**src/rtl/run_sequencer.sv**
```systemverilog
// run_sequencer: launch controller that resets the core, pulses req, then times the run until done.
//   clk         system clock, rising edge
//   reset       asynchronous active-low reset of this block
//   start       host launch request, level-sampled in IDLE/DONE
//   core_done   done output of the core
//   core_reset  active-high reset to the core
//   core_req    one-cycle req pulse to the core
//   busy        high in RESET, REQ and RUN
//   run_done    high in DONE
//   timeout     last run aborted by the RUN limit (only with RUN_TIMEOUT_EN)
//   cycle_count RUN cycles of the last or current run, saturating
// Optional macro RUN_TIMEOUT_EN enables the TIMEOUT_CYC limit on the RUN state.
module run_sequencer #(
  parameter int RST_CYCLES  = 2,
  parameter int CNT_W       = 16,
  parameter int TIMEOUT_CYC = 4096
) (
  input  logic             clk,
  input  logic             reset,
  input  logic             start,
  input  logic             core_done,
  output logic             core_reset,
  output logic             core_req,
  output logic             busy,
  output logic             run_done,
  output logic             timeout,
  output logic [CNT_W-1:0] cycle_count
);
  typedef enum logic [2:0] {S_IDLE, S_RESET, S_REQ, S_RUN, S_DONE} state_t;
  state_t state;
  logic [3:0] rst_cnt;
  logic [CNT_W-1:0] cnt_inc;
  logic limit;
  assign cnt_inc = &cycle_count ? cycle_count : cycle_count + 1'b1;
`ifdef RUN_TIMEOUT_EN
  assign limit = cnt_inc == CNT_W'(TIMEOUT_CYC);
`else
  // no limit: the parameter is referenced only to keep the interface identical
  assign limit = TIMEOUT_CYC < 0;
`endif
  // outputs are registered alongside the state they belong to
  always_ff @(posedge clk or negedge reset) begin
    if (!reset) begin
      state       <= S_IDLE;
      rst_cnt     <= '0;
      core_reset  <= 1'b1;
      core_req    <= 1'b0;
      busy        <= 1'b0;
      run_done    <= 1'b0;
      timeout     <= 1'b0;
      cycle_count <= '0;
    end else begin
      case (state)
        S_IDLE, S_DONE: if (start) begin
          state       <= S_RESET;
          rst_cnt     <= 4'(RST_CYCLES - 1);
          cycle_count <= '0;
          timeout     <= 1'b0;
          core_reset  <= 1'b1;
          busy        <= 1'b1;
          run_done    <= 1'b0;
        end
        S_RESET: if (rst_cnt == 4'd0) begin
          state      <= S_REQ;
          core_reset <= 1'b0;
          core_req   <= 1'b1;
        end else rst_cnt <= rst_cnt - 4'd1;
        // core_done is ignored here so a stale done cannot end the new run
        S_REQ: begin
          state    <= S_RUN;
          core_req <= 1'b0;
        end
        S_RUN: begin
          cycle_count <= cnt_inc;
          if (core_done || limit) begin
            state      <= S_DONE;
            busy       <= 1'b0;
            run_done   <= 1'b1;
            timeout    <= !core_done;
            core_reset <= !core_done;
          end
        end
        default: begin
          state       <= S_IDLE;
          core_reset  <= 1'b1;
          core_req    <= 1'b0;
          busy        <= 1'b0;
          run_done    <= 1'b0;
          timeout     <= 1'b0;
          cycle_count <= '0;
        end
      endcase
    end
  end
endmodule

```
**config.mk**
```make
export PLATFORM = ihp-sg13g2
export DESIGN_NAME = run_sequencer
export DESIGN_NICKNAME = d
export VERILOG_FILES = /design/src/rtl/run_sequencer.sv
export SDC_FILE = /design/constraint.sdc
export NUM_CORES = 1
export LEC_CHECK = 0
export BUFFER_PORTS_ARGS = -buffer_cell sg13g2_buf_4
export CORE_MARGIN = 24
export CORE_UTILIZATION = 51
export DETAILED_ROUTE_END_ITERATION = 12
export GPL_ROUTABILITY_DRIVEN = 0
export HOLD_SLACK_MARGIN = 0.15
export PLACE_DENSITY = 0.76
export SYNTH_ARGS = -nofsm -noshare
export SYNTH_HDL_FRONTEND = slang
export SYNTH_SLANG_ARGS = --single-unit
```
**constraint.sdc**
```tcl
create_clock -name clk -period 1.2 [get_ports clk]
set_input_delay 0.18 -clock clk [delete_from_list [all_inputs] [get_ports clk]]
set_output_delay 0.18 -clock clk [all_outputs]
set_load 0.01 [all_outputs]
```
==> results of run 1 <==
==> cell families after synthesis <==
| logic type | share of synthesized area |
|---|---|
| AO/OA/AOI/OAI | 0.212 |
| buffers and inverters | 0.0480 |
| flip-flops | 0.512 |
| multiplexers | 0.0203 |
| AND/OR/NAND/NOR | 0.208 |
==> metrics by stage <==
step,instances,utilization,power (mW),hold WS [ns],area [sq um]
floorplan,169,-,2.42,0.272,2680
global placement,223,0.657,2.84,0.269,3240
detailed placement,223,0.657,2.89,0.277,3240
CTS,233,0.679,3.28,0.180,3350
global route,240,0.699,3.57,0.175,3450
finish,240,0.699,3.36,0.188,3450
==> area by class of cell <==
cell class | count | area (sq um) | share of cell area
multi-input combinational | 122 | 1200 | 0.349
timing repair buffer | 67 | 684 | 0.199
inverter | 15 | 83.5 | 0.0242
sequential | 28 | 1380 | 0.401
clock buffer | 8 | 94.3 | 0.0274
==> timing repair <==
| item | CTS | global route |
|---|---|---|
| gates resized for setup | 0 | 15 |
| cloned | 0 | 0 |
| setup buffers | 2 | 8 |
| pin swaps | 1 | 16 |
| endpoints found under the setup margin | 3 | 18 |
| hold buffers | 0 | 0 |
==> report_power, final <==
part | total (mW) | switching, mW | internal [mW]
logic | 1.26 | 0.708 | 0.556
clock network | 0.378 | 0.195 | 0.182
registers | 1.72 | 0.127 | 1.59
==> state kept, by name, summed over array words and instances (netlist names) <==
name	cells
busy	1
core_req	1
core_reset	1
cycle_count	16
rst_cnt	4
run_done	1
state	3
timeout	1
==> worst register-to-register path, stage by stage (launching register included) <==
cell and delay [ns]:
dfrbpq_2 0.21, and3_1 0.15, nand4_1 0.16, o21ai_1 0.22, buf_4 0.18, nor2_2 0.05
a21oi_2 0.07
==> per-layer routing <==
| metal | routed length, microns | vias to the layer above |
|---|---|---|
| Metal2 | 2870 | 677 |
| Metal4 | 200 | 0 |
| Metal5 | 0 | - |
| Metal3 | 2400 | 44 |
| Metal1 | - | 764 |
==> how the worst max path moves through the flow <==
stage	startpoint	end	slack, ns
finish	cycle_count[2]$_DFFE_PN0P_	cycle_count[12]$_DFFE_PN0P_	0.02
global route	cycle_count[2]$_DFFE_PN0P_	cycle_count[12]$_DFFE_PN0P_	-0.09
CTS	cycle_count[0]$_DFFE_PN0P_	cycle_count[12]$_DFFE_PN0P_	0.007
detailed placement	state[0]$_DFFE_PN0P_	cycle_count[1]$_DFFE_PN0P_	0.01
global placement	cycle_count[10]$_DFFE_PN0P_	cycle_count[11]$_DFFE_PN0P_	0.06
floorplan	cycle_count[8]$_DFFE_PN0P_	cycle_count[1]$_DFFE_PN0P_	0.002
==> Yosys cell counts <==
cell type,count,area [sq um]
a21o_1,7,88.9
a21oi_1,16,145
a21oi_2,2,29.0
a221oi_1,1,14.5
a22oi_1,5,54.2
and2_1,2,18.1
and3_1,2,25.4
buf_1,2,14.5
buf_2,1,9.07
buf_8,1,23.6
dfrbpq_1,28,1370
inv_1,15,81.6
mux2_1,3,54.4
nand2_1,11,79.8
nand2b_1,2,18.1
nand3_1,5,45.4
nand3b_1,1,12.7
nand4_1,8,87.1
nor2_1,17,123
nor2b_1,1,9.07
nor2b_2,1,12.7
nor3_1,8,72.6
nor4_2,1,21.8
o21ai_1,26,236
or2_1,2,18.1
or4_1,1,14.5
==> reports/qor.yml, run 1 <==
layout_setup_ws_ns: 0.0189
layout.nets: 243
clock-skew-final_ns: 0.00454
antenna-diode-count: 0
antenna_found_initial: 0
drt_iter0_markers: 114
ant_nets: 0
metal4_usage: 0.000984
path_delay_family: "simple AND/OR/NAND/NOR gates"
cts_sinks: 28
synth_nets: 173
peakVddDrop_mv: 9.04
cp_cell_sequence: "and3_1, nand4_1, o21ai_1, buf_4, nor2_2, a21oi_2"
num_vias: 1485
r2r-end: "cycle_count[12]$_DFFE_PN0P_"
htreeDepth: 2
grtUsageTotal: 0.0536
detail_route.wirelength_mm: 5.47
grt_pass1_vias: 1457
dr.pass1.iters: 4
reg2regPathDepth: 6
gr-usage-metal3: 0.0825
drive_gt1_frac: 0.213
fin_crit_sh: 0.984
cp.arrival_ns: 1.26
wire_per_inst_microns: 22.8
synth_seq_cells: 28
slew_violations: 0
gr-max-usage-layer: "Metal2"
die_y_microns: 121
finalSetupTns_ns: 0
setup_viol: 0
num_tap_cells: 0
layout_commonest_cell: "buf_1"
n_fill_cell: 236
p_leak_nw: 115
path_max_fanout: 7
globalRoutemetal2Util: 0.137
seq_area_frac_synth: 0.512
core_area_sq_mm: 0.00493
dp_hpwl_mm: 4.23
drv_fanout: 0
cts_buffers: 5
cp_slowest_cell: "o21ai_1"
hold_viol: 0
numPortBuffers: 24
clock_path_buffers: 2
die-area_sq_mm: 0.0145
power_density_mw_per_mm2: 974
clkTransAtPathRegs_ns: 0.05
synthToLayoutAreaGrowth_pct: 28.5
worstPathRequired_ns: 1.27
synthCells: 169
maxCapViolCount: 0
cts_tree: "done"
pre_cts_ws_ns: 0.0110
clk_latency_ns: 0.20
timing.rr.start: "cycle_count[2]$_DFFE_PN0P_"
path_depth: 6
viasPerCell: 6.19
grt_max_degree: 9
worst_pin_slew_ns: 0.209
root_buffer: "buf_4"
avgSynthCellArea_sq_um: 15.9
max_stage_delay_ns: 0.22
path_buf_inv: 1
fmax_mhz: 847
slew_headroom: 0.917
min_period_ns: 1.18
layout_common_cells: "buf_1 (39), buf_4 (31), o21ai_1 (26)"
hold_path_class: "primary input to asynchronous set/reset pin"
ys_types: 26
worstSetupPathType: "flip-flop to flip-flop"
row_count: 18
rsz0062_at_grt: "true"
cp-end-kind: "flip-flop"
outcome: "completed"
r2r_slack_ns: 0.02
ios: 25
syn_area_sq_mm: 0.00268
cp-start-kind: "flip-flop"
start_util: 0.544
yosysWarningCount: 1
die_w_microns: 121
grt_pass1_wl_mm: 8.76
grt_overflow: 0
drc: 0
(Power assumes the default switching activity.)
==> run 2: changes to the inputs <==
ABC_AREA = 1   (was default)
BUFFER_PORTS_ARGS = default   (was -buffer_cell sg13g2_buf_4)
CORE_UTILIZATION = 54   (was 51)
DONT_BUFFER_PORTS = 1   (was default)
PLACE_DENSITY = 0.74   (was 0.76)
==> reports/qor.yml, run 2 <==
largest_register: "cycle_count"
maxCapViolCount: 0  # unchanged
violations: "setup timing"
grt_max_degree: 29  # +20
worstPathRequired_ns: 1.29  # +0.02 ns
cts_buffers: 5  # unchanged
synthCells: 179  # +5.9%
worstSetupPathType: "flip-flop to flip-flop"
synth.most_common_cell: "nand2_1"
row_count: 17  # -1
utilization: 0.688  # -0.0105
dp_hpwl_mm: 3.53  # -16%
clk_latency_ns: 0.21  # about the same
layout.nets: 230  # -5.3%
worst_pin_slew_ns: 0.234  # +0.0250 ns
fin_crit_sh: 1.17  # +0.181
crit_start: "cycle_count[3]$_DFFE_PN0P_"
dr.pass1.iters: 4  # unchanged
clkTransAtPathRegs_ns: 0.08  # +0.03 ns
rsz0062_at_grt: "true"
grt_pass1_wl_mm: 7.50  # -14%
clock_path_buffers: 2  # unchanged
die-area_sq_mm: 0.0136  # -6.2%
slew_headroom: 0.907  # -0.00996
seq_area_frac_synth: 0.538  # +0.0265
num_tap_cells: 0  # unchanged
slew_violations: 0  # unchanged
core_area_sq_mm: 0.00441  # -11%
synthToLayoutAreaGrowth_pct: 19.1
cp-start-kind: "flip-flop"
detail_route.wirelength_mm: 4.88  # -11%
combPwrFrac: 0.337  # -0.040
p_switching_mw: 0.842  # -18%
drt_iter0_markers: 75  # -34%
p_total_mw: 2.82  # -16%
cp-end-kind: "flip-flop"
drive_gt1_frac: 0.194  # -0.0187
clock-skew-final_ns: 0.0111  # +0.00653 ns
yosys.area_share.xor_xnor: 0  # unchanged
num_vias: 1288  # -13%
cts_tree: "done"
synth_comb_area_leader: "simple AND/OR/NAND/NOR gates"
min_period_ns: 1.40  # +0.218 ns
layout_commonest_cell: "buf_1"
avgSynthCellArea_sq_um: 14.2  # -10%
ys.flop_type: "dfrbpq_1"
viasPerCell: 5.67  # -8.3%
p_int_mw: 1.98  # -15%
synth_top_area_frac: 0.538  # +0.0265
ys_types: 16  # -38%
synthSimpleGateAreaFrac: 0.317  # +0.108
die_y_microns: 117  # -3.2%
grt_overflow: 0  # unchanged
power_density_mw_per_mm2: 929  # -4.7%
die_w_microns: 117  # -3.2%
grtUsageTotal: 0.0484  # -0.00514
reg2regPathDepth: 11  # +5
synth_nets: 183  # +5.8%
ios: 25  # unchanged
n_fill_cell: 224  # -5.1%
layout_setup_ws_ns: -0.199  # -0.218 ns
synth-compound-area-share: 0.0648  # -0.147
grt_pass1_vias: 1201  # -18%
numPortBuffers: 0  # -100%
syn_area_sq_mm: 0.00255  # -4.9%
whs_path_depth: 3
layout_common_cells: "buf_1 (40), nand2_1 (34), inv_1 (30)"
hold_viol: 0  # unchanged
path_max_fanout: 8  # +1
ys_top_cells_by_area: "dfrbpq_1 (54%), nand2_1 (14%), inv_1 (6.8%)"
fin_area_sq_mm: 0.00304  # -12%
regArea_sq_mm: 0.00138  # unchanged
peakVddDrop_mv: 10.6  # +17%
outcome: "finished, violations left"
ant_nets: 0  # unchanged
cp.arrival_ns: 1.49  # +0.23 ns
synth_seq_cells: 28  # unchanged
metal4_wirelength_microns: 199  # -0.50%
fmax_mhz: 715  # -16%
timing.rr.start: "cycle_count[3]$_DFFE_PN0P_"
cp-endpoint: "cycle_count[4]$_DFFE_PN0P_"
multi_input_area_sq_mm: 0.00106  # -12%
wl_metal2_mm: 2.74  # -4.5%
finalSetupTns_ns: -2.85  # -2.85 ns
largest_register_ffs: 16  # unchanged
drc: 0  # unchanged
yosysWarningCount: 1  # unchanged
setup_viol: 16  # +16
r2r-end: "cycle_count[4]$_DFFE_PN0P_"
p_seq_frac: 0.556  # +0.045
reg_top3: "cycle_count: 16 flops, rst_cnt: 4 flops, state: 3 flops"
clockPowerShare: 0.107  # -0.006
synth_commonest_cells: "nand2_1 (48), inv_1 (32), dfrbpq_1 (28), nor2_1 (18), nand3_1 (14)"
drv_fanout: 0  # unchanged
start_util: 0.578  # +0.0342
post_dp_cell_area_sq_mm: 0.00276  # -15%
swShare: 0.299  # -0.00815
wire_per_inst_microns: 21.5  # -5.6%
antenna_found_initial: 0  # unchanged
whs_ns: 0.218  # +0.0299 ns
cts_sinks: 28  # unchanged
antenna-diode-count: 0  # unchanged
root_buffer: "buf_2"
htreeDepth: 2  # unchanged
hold_path_class: "primary input to flip-flop"
r2r_slack_ns: -0.20  # -0.22 ns
p_leak_nw: 99.4  # -13%
dr_wl_metal3_mm: 1.94  # -19%
synthMuxAreaShare: 0  # -0.0203
synth_area_leader_cell: "dfrbpq_1"
-- run 2: cell types whose count changed after synthesis, moves of 4 or more --
cell,change
inv_1,+17
o21ai_1,-17
nor3_1,-5
a21o_1,-7
nand3_1,+9
a21oi_1,-8
nand4_1,-6
a22oi_1,-4
nand2_1,+37
nand2b_1,+5
-- run 2: worst min-delay path by stage --
stage                                start                      to
CTS                                  start    state[0]$_DFFE_PN0P_
detailed placement  rst_cnt[3]$_DFFE_PN0P_  rst_cnt[3]$_DFFE_PN0P_
global route                     core_done    state[2]$_DFFE_PN0P_
finish                           core_done     timeout$_DFFE_PN0P_
global placement    rst_cnt[3]$_DFFE_PN0P_  rst_cnt[3]$_DFFE_PN0P_
floorplan           rst_cnt[3]$_DFFE_PN0P_  rst_cnt[3]$_DFFE_PN0P_
-- run 2: cell type report --
class | instances | share of cell area
clock buffers | 8 | 0.0221
inverters | 32 | 0.0586
multi-input cells | 117 | 0.348
flip-flops and latches | 28 | 0.455
repair buffers | 42 | 0.115
-- run 2: timing repair --
item | in CTS | in global routing
resized for setup | 7 | 22
pin swaps | 0 | 2
setup endpoints to repair | 16 | 33
setup buffers | 4 | 5
endpoints found under the hold margin | 28 | 0
hold buffers | 1 | 0
-- run 2: per-layer routing --
layer | vias to the layer above | GRT usage | share of wire
Metal1 | 676 | - | -
Metal2 | 563 | 0.132 | 0.56
Metal3 | 49 | 0.0694 | 0.40
Metal4 | 0 | 0.000340 | 0.041
Metal5 | - | 0 | 0
-- run 2: power by group through the flow --
stage / Clock, mW / Sequential (mW) / Combinational [mW]
floorplan: 0 / 1.58 / 0.521
global route: 0.344 / 1.58 / 1.06
global placement: 0 / 1.59 / 0.769
finish: 0.301 / 1.57 / 0.950
detailed placement: 0 / 1.59 / 0.816
CTS: 0.305 / 1.56 / 0.849
-- run 2: critical path, stage by stage, from the launching register on --
cell      delay, ns
dfrbpq_2       0.21
inv_2          0.03
nor3_2         0.11
nand4_1        0.19
nor3_2         0.11
nand4_1        0.15
nor3_2         0.11
nand3_1        0.10
nand2_2        0.08
buf_8          0.09
nand2_2        0.05
nand2_2        0.03
-- run 2: per-stage QoR --
stage | std cells | worst slack (ns)
6_report | 227 | -0.199
5_1_grt | 227 | -0.323
4_1_cts | 218 | -0.157
3_5_place_dp | 205 | -0.134
3_3_place_gp | 205 | -0.0643
2_1_floorplan | 179 | -0.287
-- run 2: kinds of logic (layout without fill, tap and decap cells) --
logic type             after synthesis  after routing
AO/OA/AOI/OAI                       18             18
buffers and inverters               34             82
flip-flops                          28             28
AND/OR/NAND/NOR                     99             99
==> run 3: changes to the inputs <==
PLACE_DENSITY = 0.71   (was 0.74)
clock period = 1.5 ns   (was 1.2 ns; I/O delays follow)
==> reports/qor.yml, run 3 (synthesized netlist as in run 2, its figures left out) <==
outcome: "completed"
dr_wl_metal3_mm: 1.98  # +2.2%
row_count: 17  # unchanged
start_util: 0.578  # unchanged
viasPerCell: 5.99  # +5.5%
maxCapViolCount: 0  # unchanged
clkTransAtPathRegs_ns: 0.07  # about the same
hold_path_class: "primary input to flip-flop"
path_buf_inv: 1  # -1
min_period_ns: 1.48  # +0.0843 ns
die_w_microns: 117  # unchanged
ios: 25  # unchanged
wire_per_inst_microns: 22.6  # +5.1%
fin_crit_sh: 0.989  # -0.177
clock_path_buffers: 2  # unchanged
core_area_sq_mm: 0.00441  # unchanged
layout_setup_ws_ns: 0.0171  # +0.216 ns
numPortBuffers: 0  # unchanged
wl_metal2_mm: 2.51  # -8.3%
drive_gt1_frac: 0.198  # +0.00424
cp.arrival_ns: 1.58  # +0.09 ns
slew_headroom: 0.887  # -0.0192
drc: 0  # unchanged
htreeDepth: 2  # unchanged
clock-skew-final_ns: 0.00866  # -0.00240 ns
cts_buffers: 5  # unchanged
cp-start-kind: "flip-flop"
cpMostUsedCell: "nor3_2"
whs_path_depth: 2  # -1
fmax_mhz: 674  # -5.7%
p_leak_nw: 110  # +11%
largest_register: "cycle_count"
ant_nets: 0  # unchanged
worstSetupPathType: "flip-flop to flip-flop"
reg_top3: "cycle_count: 16 flops, rst_cnt: 4 flops, state: 3 flops"
cp-end-kind: "flip-flop"
setup_viol: 0  # -16
num_vias: 1239  # -3.8%
slew_violations: 0  # unchanged
globalRoutemetal2Util: 0.116  # -0.0156
dpl.cell_count: 189  # -7.8%
path_max_fanout: 8  # unchanged
hold_viol: 0  # unchanged
die_y_microns: 117  # unchanged
grt_overflow: 0  # unchanged
peakVddDrop_mv: 8.56  # -19%
cp_slowest_cell: "dfrbpq_2"
path_depth: 11  # unchanged
drt_iter0_markers: 54  # -28%
metal4_wirelength_microns: 183  # -8.0%
pre_cts_ws_ns: 0.0553  # +0.190 ns
layout_commonest_cell: "inv_1"
dr.pass1.iters: 4  # unchanged
clk_latency_ns: 0.21  # about the same
power_density_mw_per_mm2: 741  # -20%
cp_cell_sequence: "nand2_2, nor3_2, nand4_1, nor3_2, nand4_1, nor3_2, nand3_1, nand2_2, buf_8, nand2_1, nand2_1"
antenna_found_initial: 0  # unchanged
fin_cells: 207  # -8.8%
whs_ns: 0.205  # -0.0133 ns
rsz0062_at_grt: "true"
cts_sinks: 28  # unchanged
num_tap_cells: 0  # unchanged
reg2regPathDepth: 11  # unchanged
worst_pin_slew_ns: 0.282  # +0.0481 ns
gr-max-usage-layer: "Metal2"
grt_max_degree: 29  # unchanged
max_stage_delay_ns: 0.21  # about the same
largest_register_ffs: 16  # unchanged
root_buffer: "buf_2"
die-area_sq_mm: 0.0136  # unchanged
cts_tree: "done"
detail_route.wirelength_mm: 4.68  # -4.1%
worstPathRequired_ns: 1.59  # +0.30 ns
grtUsageTotal: 0.0447  # -0.00369
synthToLayoutAreaGrowth_pct: 13.2
grt_pass1_vias: 1155  # -3.8%
gr-usage-metal3: 0.0686  # -0.000777
metal4_usage: 0  # -0.000340
layout_common_cells: "inv_1 (31), nand2_1 (25), nand2_2 (25)"
path_delay_family: "simple AND/OR/NAND/NOR gates"
drv_fanout: 0  # unchanged
dp_hpwl_mm: 3.18  # -10%
antenna-diode-count: 0  # unchanged
layout.nets: 211  # -8.3%
grt_pass1_wl_mm: 6.95  # -7.4%
==> run 3: cell types whose count changed in the layout (fill, tap and decap cells not counted), sizes merged <==
cell and change:
buf -20
==> run 3: per-stage QoR <==
stage               instance area (sq um)  utilization  power [mW]  setup TNS [ns]
finish                               2880        0.654        2.14               0
global placement                     2630        0.596        1.80               0
floorplan                            2550            -        1.68               0
CTS                                  2700        0.613        2.05               0
detailed placement                   2630        0.596        1.82               0
global route                         2880        0.654        2.27           -1.09
==> run 3: layout make-up <==
type | instances | area, sq um
clock buffers | 7 | 59.9
fillers | 227 | 1530
inverters | 32 | 176
multi-input cells | 117 | 1060
repair buffers | 23 | 209
flip-flops and latches | 28 | 1380
==> run 3: path summary, 6_finish.rpt <==
kind,slack (ns),start,endpoint
worst max-delay path,0.02,cycle_count[0]$_DFFE_PN0P_,cycle_count[14]$_DFFE_PN0P_
worst min-delay path,0.21,start,state[0]$_DFFE_PN0P_
worst max register to register,0.02,cycle_count[0]$_DFFE_PN0P_,cycle_count[14]$_DFFE_PN0P_
worst min register to register,0.28,rst_cnt[3]$_DFFE_PN0P_,rst_cnt[3]$_DFFE_PN0P_
max in group asynchronous,0.34,reset,run_done$_DFFE_PN0P_
min in group asynchronous,0.62,reset,cycle_count[7]$_DFFE_PN0P_
==> run 3: what timing repair did <==
action / CTS / global route
endpoints found under the setup margin: 0 / 17
hold endpoints to repair: 28 / 0
hold buffers: 1 / 0
setup buffers: 0 / 5
resized for setup: 0 / 26
==> run 3: worst reg2reg max path, stage by stage, from the launching register on <==
cell	delay [ns]
dfrbpq_2	0.21
nand2_2	0.07
nor3_2	0.13
nand4_1	0.18
nor3_2	0.12
nand4_1	0.15
nor3_2	0.11
nand3_1	0.10
nand2_2	0.07
buf_8	0.10
nand2_1	0.07
nand2_1	0.05
==> run 3: layer usage <==
layer / vias to the layer above / share of wire
Metal1: 630 / -
Metal2: 559 / 0.54
Metal3: 50 / 0.42
Metal4: 0 / 0.039
Metal5: - / 0
==> run 3: power by group <==
part           internal (mW)  switching [mW]
combinational          0.231           0.432
clock                 0.0819           0.146
sequential              1.20          0.0528
total                   1.51           0.631
